**src/rtl/e_m_pipe_reg_if.sv**
```systemverilog
// E->M pipeline register bus: E-stage fields in, M-stage fields and forwarding source out.
// The master drives the E side and observes M; the slave is the pipeline register itself.
interface e_m_pipe_reg_if;
   logic        en;
   logic        flush;
   logic [31:0] E_PC;
   logic [31:0] E_Instr;
   logic [31:0] E_ALUOut;
   logic [31:0] E_RTData;
   logic [4:0]  E_A3;
   logic [1:0]  E_WDSel;
   logic        E_RegWrite;
   logic        E_MemWrite;
   logic [1:0]  E_Tnew;
   logic [31:0] M_PC;
   logic [31:0] M_Instr;
   logic [31:0] M_ALUOut;
   logic [31:0] M_RTData;
   logic [4:0]  M_A3;
   logic [1:0]  M_WDSel;
   logic        M_RegWrite;
   logic        M_MemWrite;
   logic [1:0]  M_Tnew;
   logic [31:0] M_FwdData;
   logic        M_FwdValid;

   modport master (
      output en, flush, E_PC, E_Instr, E_ALUOut, E_RTData, E_A3, E_WDSel,
             E_RegWrite, E_MemWrite, E_Tnew,
      input  M_PC, M_Instr, M_ALUOut, M_RTData, M_A3, M_WDSel, M_RegWrite,
             M_MemWrite, M_Tnew, M_FwdData, M_FwdValid
   );

   modport slave (
      input  en, flush, E_PC, E_Instr, E_ALUOut, E_RTData, E_A3, E_WDSel,
             E_RegWrite, E_MemWrite, E_Tnew,
      output M_PC, M_Instr, M_ALUOut, M_RTData, M_A3, M_WDSel, M_RegWrite,
             M_MemWrite, M_Tnew, M_FwdData, M_FwdValid
   );
endinterface

```
**src/rtl/e_m_pipe_reg.sv**
```systemverilog
// E->M pipeline register of the 5-stage MIPS core: latches ALU result, store data and
// write-back control, ages Tnew, bubbles on flush and exports the M-stage forwarding source.
module e_m_pipe_reg #(
   parameter logic [31:0] PC_RESET  = 32'h0000_3000,
   parameter logic [1:0]  WDSEL_ALU = 2'd0,
   parameter logic [1:0]  WDSEL_MEM = 2'd1,
   parameter logic [1:0]  WDSEL_PC8 = 2'd2
) (
   input logic                clk,
   input logic                reset,
   e_m_pipe_reg_if.slave      bus
);

   logic [31:0] m_pc;
   logic [31:0] m_instr;
   logic [31:0] m_aluout;
   logic [31:0] m_rtdata;
   logic [4:0]  m_a3;
   logic [1:0]  m_wdsel;
   logic        m_regwrite;
   logic        m_memwrite;
   logic [1:0]  m_tnew;

   logic        rw_next;
   logic [1:0]  tnew_next;

   // Writes to $0 are dropped here so $0 can never match a forwarding request.
   assign rw_next   = bus.E_RegWrite & (bus.E_A3 != 5'd0);
   assign tnew_next = (bus.E_Tnew == 2'd0) ? 2'd0 : bus.E_Tnew - 2'd1;

   always_ff @(posedge clk) begin
      if (reset) begin
         m_pc       <= PC_RESET;
         m_instr    <= '0;
         m_aluout   <= '0;
         m_rtdata   <= '0;
         m_a3       <= '0;
         m_wdsel    <= WDSEL_ALU;
         m_regwrite <= 1'b0;
         m_memwrite <= 1'b0;
         m_tnew     <= '0;
      end else if (bus.flush) begin
         // Bubble keeps the PC for later EPC use.
         m_pc       <= bus.E_PC;
         m_instr    <= '0;
         m_aluout   <= '0;
         m_rtdata   <= '0;
         m_a3       <= '0;
         m_wdsel    <= WDSEL_ALU;
         m_regwrite <= 1'b0;
         m_memwrite <= 1'b0;
         m_tnew     <= '0;
      end else if (bus.en) begin
         m_pc       <= bus.E_PC;
         m_instr    <= bus.E_Instr;
         m_aluout   <= bus.E_ALUOut;
         m_rtdata   <= bus.E_RTData;
         m_a3       <= rw_next ? bus.E_A3 : 5'd0;
         m_wdsel    <= bus.E_WDSel;
         m_regwrite <= rw_next;
         m_memwrite <= bus.E_MemWrite;
         m_tnew     <= tnew_next;
      end
   end

   assign bus.M_PC       = m_pc;
   assign bus.M_Instr    = m_instr;
   assign bus.M_ALUOut   = m_aluout;
   assign bus.M_RTData   = m_rtdata;
   assign bus.M_A3       = m_a3;
   assign bus.M_WDSel    = m_wdsel;
   assign bus.M_RegWrite = m_regwrite;
   assign bus.M_MemWrite = m_memwrite;
   assign bus.M_Tnew     = m_tnew;

   // Forwarding is driven from registers only; code 3 falls through to the ALU result.
   assign bus.M_FwdData  = (m_wdsel == WDSEL_PC8) ? m_pc + 32'd8 : m_aluout;
   assign bus.M_FwdValid = m_regwrite & (m_tnew == 2'd0) & (m_wdsel != WDSEL_MEM);

endmodule

```
**src/flat_wrapper.sv**
```systemverilog
// flat-port wrapper written by rule: the top's interface ports become plain ports
module e_m_pipe_reg_flat 
#(
   parameter logic [31:0] PC_RESET  = 32'h0000_3000,
   parameter logic [1:0]  WDSEL_ALU = 2'd0,
   parameter logic [1:0]  WDSEL_MEM = 2'd1,
   parameter logic [1:0]  WDSEL_PC8 = 2'd2
)
  (clk, reset, bus_en, bus_flush, bus_E_PC, bus_E_Instr, bus_E_ALUOut, bus_E_RTData, bus_E_A3, bus_E_WDSel, bus_E_RegWrite, bus_E_MemWrite, bus_E_Tnew, bus_M_PC, bus_M_Instr, bus_M_ALUOut, bus_M_RTData, bus_M_A3, bus_M_WDSel, bus_M_RegWrite, bus_M_MemWrite, bus_M_Tnew, bus_M_FwdData, bus_M_FwdValid);
  e_m_pipe_reg_if bus_i ();
  input logic clk;
  input logic reset;
  input wire logic [$bits(bus_i.en)-1:0] bus_en;
  input wire logic [$bits(bus_i.flush)-1:0] bus_flush;
  input wire logic [$bits(bus_i.E_PC)-1:0] bus_E_PC;
  input wire logic [$bits(bus_i.E_Instr)-1:0] bus_E_Instr;
  input wire logic [$bits(bus_i.E_ALUOut)-1:0] bus_E_ALUOut;
  input wire logic [$bits(bus_i.E_RTData)-1:0] bus_E_RTData;
  input wire logic [$bits(bus_i.E_A3)-1:0] bus_E_A3;
  input wire logic [$bits(bus_i.E_WDSel)-1:0] bus_E_WDSel;
  input wire logic [$bits(bus_i.E_RegWrite)-1:0] bus_E_RegWrite;
  input wire logic [$bits(bus_i.E_MemWrite)-1:0] bus_E_MemWrite;
  input wire logic [$bits(bus_i.E_Tnew)-1:0] bus_E_Tnew;
  output wire logic [$bits(bus_i.M_PC)-1:0] bus_M_PC;
  output wire logic [$bits(bus_i.M_Instr)-1:0] bus_M_Instr;
  output wire logic [$bits(bus_i.M_ALUOut)-1:0] bus_M_ALUOut;
  output wire logic [$bits(bus_i.M_RTData)-1:0] bus_M_RTData;
  output wire logic [$bits(bus_i.M_A3)-1:0] bus_M_A3;
  output wire logic [$bits(bus_i.M_WDSel)-1:0] bus_M_WDSel;
  output wire logic [$bits(bus_i.M_RegWrite)-1:0] bus_M_RegWrite;
  output wire logic [$bits(bus_i.M_MemWrite)-1:0] bus_M_MemWrite;
  output wire logic [$bits(bus_i.M_Tnew)-1:0] bus_M_Tnew;
  output wire logic [$bits(bus_i.M_FwdData)-1:0] bus_M_FwdData;
  output wire logic [$bits(bus_i.M_FwdValid)-1:0] bus_M_FwdValid;
  assign bus_i.en = bus_en;
  assign bus_i.flush = bus_flush;
  assign bus_i.E_PC = bus_E_PC;
  assign bus_i.E_Instr = bus_E_Instr;
  assign bus_i.E_ALUOut = bus_E_ALUOut;
  assign bus_i.E_RTData = bus_E_RTData;
  assign bus_i.E_A3 = bus_E_A3;
  assign bus_i.E_WDSel = bus_E_WDSel;
  assign bus_i.E_RegWrite = bus_E_RegWrite;
  assign bus_i.E_MemWrite = bus_E_MemWrite;
  assign bus_i.E_Tnew = bus_E_Tnew;
  assign bus_M_PC = bus_i.M_PC;
  assign bus_M_Instr = bus_i.M_Instr;
  assign bus_M_ALUOut = bus_i.M_ALUOut;
  assign bus_M_RTData = bus_i.M_RTData;
  assign bus_M_A3 = bus_i.M_A3;
  assign bus_M_WDSel = bus_i.M_WDSel;
  assign bus_M_RegWrite = bus_i.M_RegWrite;
  assign bus_M_MemWrite = bus_i.M_MemWrite;
  assign bus_M_Tnew = bus_i.M_Tnew;
  assign bus_M_FwdData = bus_i.M_FwdData;
  assign bus_M_FwdValid = bus_i.M_FwdValid;
  e_m_pipe_reg #(.PC_RESET(PC_RESET), .WDSEL_ALU(WDSEL_ALU), .WDSEL_MEM(WDSEL_MEM), .WDSEL_PC8(WDSEL_PC8)) u_core (.clk(clk), .reset(reset), .bus(bus_i));
endmodule
```
**config.mk**
```make
export PLATFORM = ihp-sg13g2
export DESIGN_NAME = e_m_pipe_reg_flat
export DESIGN_NICKNAME = d
export VERILOG_FILES = /design/src/rtl/e_m_pipe_reg_if.sv /design/src/rtl/e_m_pipe_reg.sv /design/src/flat_wrapper.sv
export SDC_FILE = /design/constraint.sdc
export NUM_CORES = 1
export LEC_CHECK = 0
export BUFFER_PORTS_ARGS = -buffer_cell sg13g2_buf_2
export CELL_PAD_IN_SITES_DETAIL_PLACEMENT = 0
export CELL_PAD_IN_SITES_GLOBAL_PLACEMENT = 1
export CORE_ASPECT_RATIO = 0.6
export CORE_MARGIN = 17
export CORE_UTILIZATION = 34
export DETAILED_ROUTE_END_ITERATION = 16
export GPL_ROUTABILITY_DRIVEN = 0
export GPL_TIMING_DRIVEN = 1
export PLACE_DENSITY = 0.77
export SLEW_MARGIN = 20
export SYNTH_ARGS = -nofsm -noshare
export SYNTH_HDL_FRONTEND = slang
export SYNTH_SLANG_ARGS = --single-unit
```
**constraint.sdc**
```tcl
create_clock -name clk -period 1.1 [get_ports clk]
set_input_delay 0.11 -clock clk [delete_from_list [all_inputs] [get_ports clk]]
set_output_delay 0.11 -clock clk [all_outputs]
set_load 0.02 [all_outputs]
```
==> results.json <==
{
  "clkTransAtPathRegs_ns": 0.02,
  "cts-buffers-inserted": 49,
  "detailedRoute.firstIterationViolations": 365,
  "filler_cell_count": 1963,
  "synth_area_leader_cell": "sg13g2_dfrbpq_1",
  "worst-slew-pin-transition_ns": 0.222,
  "insertedDiodeCount": 0,
  "sequential_cell_area_mm2": 0.00683,
  "dr_wl_metal4_um": 749,
  "max-vdd-ir-drop_v": 0.0168,
  "min-delay-start": "bus_flush",
  "fp-row-count": 39,
  "synth_largest_type_area_fraction": 0.538,
  "report.power.total_mw": 14.9,
  "routed_wire_length_per_instance_um": 24.9,
  "grt_antenna_before_repair": 0,
  "die_w_um": 283,
  "power_density_mw_per_mm2": 689,
  "fmax_mhz": 614,
  "netlist_top_cells_count": "sg13g2_nand2_1, sg13g2_a21oi_1, sg13g2_dfrbpq_1",
  "first_global_vias": 8064,
  "setup.worst_path.end_class": "primary output",
  "dr_vias": 7655,
  "flow.area_growth_from_synthesis_pct": 70.4,
  "fanout_violations": 1,
  "top_count_cell_post_synth": "sg13g2_nand2_1",
  "worstSkewPairLatency_ns": 0.37,
  "critical_path.reg2reg.endpoint": "u_core.bus.M_PC[31]$_SDFFE_PP0P_",
  "ant_nets": 0,
  "outcome": "finished with violations",
  "critPathArrivalTime_ns": 1.52,
  "criticalPathCategory": "register to primary output",
  "critical_path_peak_fanout": 5,
  "finalMaxSlewViolations": 0,
  "post-route-worst-setup-slack_ns": -0.530,
  "ys_warn_count": 1,
  "leakagePower_nw": 1120,
  "num-nets-final": 1673,
  "cts-root-to-sink-buffers": 3,
  "fin_hold_ws_ns": 0.0785,
  "cts_tree": "done",
  "global_route.usage.total": 0.0946,
  "clk_root_buf": "sg13g2_buf_8",
  "cts_htree_levels": 5,
  "io_pins": 315,
  "synthTopCellsByArea": "sg13g2_dfrbpq_1, sg13g2_nand2_1, sg13g2_a21oi_1",
  "die_y_um": 184,
  "hold_violations_final": 0,
  "wl_metal3_um": 17000,
  "violations_in_the_final_reports": "max-fanout violations, negative setup slack",
  "timing.rr.start": "u_core.bus.M_PC[31]$_SDFFE_PP0P_",
  "clock_sink_count": 139,
  "grt_start_max_net_pins": 17,
  "initial_utilization": 0.346,
  "regToRegSetupSlack_ns": 0.25,
  "grt-ovfl-total": 0,
  "timing.slew.headroom": 0.912,
  "period_needed_ns": 1.63,
  "synth.cell_area_mm2": 0.0127,
  "sequential_area_share_after_synthesis": 0.538,
  "worstHoldEndpoint": "u_core.bus.M_PC[9]$_SDFFE_PP0P_",
  "rsz_0062_raised_after_global_routing": "true",
  "drt-pass1-iter-count": 4,
  "final.period_utilization": 1.48,
  "multi_input_area_mm2": 0.00528,
  "design.die.area_mm2": 0.0520,
  "route.detailed.vias_per_inst": 4.96,
  "timing.hold.worst_path_depth": 5,
  "synth-main-ff-cell": "sg13g2_dfrbpq_1",
  "drv.max_cap_violation_count": 0,
  "syn_area_per_cell_um2": 15.8,
  "setup_crit_start_kind": "register",
  "postRouteWirelength_um": 38400,
  "port_buffers": 314,
  "totalNegativeSetupSlack_ns": -12.92,
  "syn_inst": 800,
  "worst_clock_skew_on_the_final_layout_ns": 0,
  "worst_min_delay_path_class": "input pin to register",
  "yosysUniqueCellTypes": 29,
  "critPathRequiredTime_ns": 0.99,
  "finalSetupViolCount": 32,
  "global_route_wire_length_before_repair_um": 56800,
  "route.layer.metal2.wl_um": 20600,
  "nWellTaps": 0,
  "ys_seq_elements": 139,
  "timing.reg2reg.worst_path_depth": 3,
  "hpwlAfterDp_um": 28800,
  "drive_gt1_frac": 0.286,
  "drcViolationCount": 0,
  "design.core.area_mm2": 0.0367
}
## how the worst max path moves through the flow
stage	start	to
6_report	u_core.bus.M_PC[10]$_SDFFE_PP0P_	bus_M_FwdData[18]
5_1_grt	u_core.bus.M_PC[10]$_SDFFE_PP0P_	bus_M_FwdData[18]
4_1_cts	u_core.bus.M_PC[7]$_SDFFE_PP0P_	bus_M_FwdData[23]
3_5_place_dp	u_core.bus.M_PC[10]$_SDFFE_PP0P_	bus_M_FwdData[26]
3_3_place_gp	u_core.bus.M_PC[10]$_SDFFE_PP0P_	bus_M_FwdData[26]
2_1_floorplan	u_core.bus.M_PC[7]$_SDFFE_PP0P_	bus_M_FwdData[24]
## metal layers
layer   part of all wire  vias to the layer above  track usage
Metal5           0.00089                        -            0
Metal4             0.020                        2     0.000843
Metal3              0.44                      101        0.155
Metal2              0.54                     3455        0.231
Metal1                 -                     4097            -
## repair_timing
| action | CTS | global route |
|---|---|---|
| gates resized for setup | 29 | 21 |
| hold buffers | 145 | 1 |
| endpoints found under the hold margin | 138 | 1 |
| pin swaps | 25 | 12 |
| cloned | 0 | 0 |
| setup buffers | 7 | 8 |
| endpoints found under the setup margin | 33 | 33 |
## worst max-delay path, cell delays in order, from the launching register on
cell and delay, ns:
sg13g2_dfrbpq_2 0.18, sg13g2_nand4_1 0.17, sg13g2_buf_4 0.14, sg13g2_buf_16 0.08, sg13g2_nor4_2 0.15, sg13g2_buf_2 0.14, sg13g2_xnor2_1 0.08, sg13g2_o21ai_1 0.09
sg13g2_buf_2 0.12
## flip-flops by register name, summed over array words and instances (netlist names)
| name | count |
|---|---|
| u_core.bus.M_RegWrite | 1 |
| u_core.bus.M_MemWrite | 1 |
| u_core.bus.M_RTData | 32 |
| u_core.bus.M_PC | 32 |
| u_core.bus.M_Instr | 32 |
| u_core.bus.M_A3 | 5 |
| u_core.bus.M_Tnew | 2 |
| u_core.bus.M_WDSel | 2 |
| u_core.bus.M_ALUOut | 32 |
## metrics by stage
step | area [um2] | setup slack [ns] | util | cells
floorplan | 13700 | -0.0977 | - | 938
global placement | 17100 | -0.183 | 0.467 | 1320
detailed placement | 17100 | -0.150 | 0.467 | 1320
CTS | 21400 | -0.551 | 0.583 | 1534
global route | 21600 | -0.612 | 0.589 | 1542
finish | 21600 | -0.530 | 0.589 | 1542
## area by class of cell
| class | count | share of cell area |
|---|---|---|
| clock inverter | 11 | 0.00277 |
| timing repair buffer | 612 | 0.317 |
| inverter | 5 | 0.00126 |
| tie | 139 | 0.0467 |
| clock buffer | 52 | 0.0707 |
| sequential | 139 | 0.316 |
| multi-input combinational | 584 | 0.245 |
## power by group
part	switching (mW)	internal, mW
clock	1.89	4.37
sequential	0.0729	7.06
combinational	0.697	0.783
total	2.65	12.2
## placed cells by master (no fill, tap or decap), types with 2 or more instances in the layout
cell type               n
sg13g2_buf_2          341
sg13g2_nand2_1        193
sg13g2_dlygate4sd3_1  146
sg13g2_a21oi_1        139
sg13g2_tiehi          139
sg13g2_dfrbpq_1       127
sg13g2_nand2b_1       109
sg13g2_buf_1          102
sg13g2_buf_8           50
sg13g2_nand3_1         28
sg13g2_o21ai_1         27
sg13g2_buf_16          20
sg13g2_inv_1           16
sg13g2_and2_1          13
sg13g2_or4_1           12
sg13g2_dfrbpq_2        12
sg13g2_nand4_1         10
sg13g2_xnor2_1         10
sg13g2_nor4_2           6
sg13g2_nor2_1           5
sg13g2_xor2_1           5
sg13g2_buf_4            5
sg13g2_mux2_1           4
sg13g2_or2_1            4
sg13g2_and3_1           3
sg13g2_and4_1           2
sg13g2_nor2b_1          2
sg13g2_nor3_2           2
sg13g2_a21o_1           2
sg13g2_nand2_2          2
## cells by family after synthesis
group                  count (synthesis)  share of synthesized area
buffers and inverters                 76                     0.0514
multiplexers                           4                    0.00573
AO/OA/AOI/OAI                        168                      0.121
XOR/XNOR                              15                     0.0172
other                                  1                   0.000573
AND/OR/NAND/NOR                      397                      0.267
flip-flops                           139                      0.538
(Power assumes the default switching activity.)
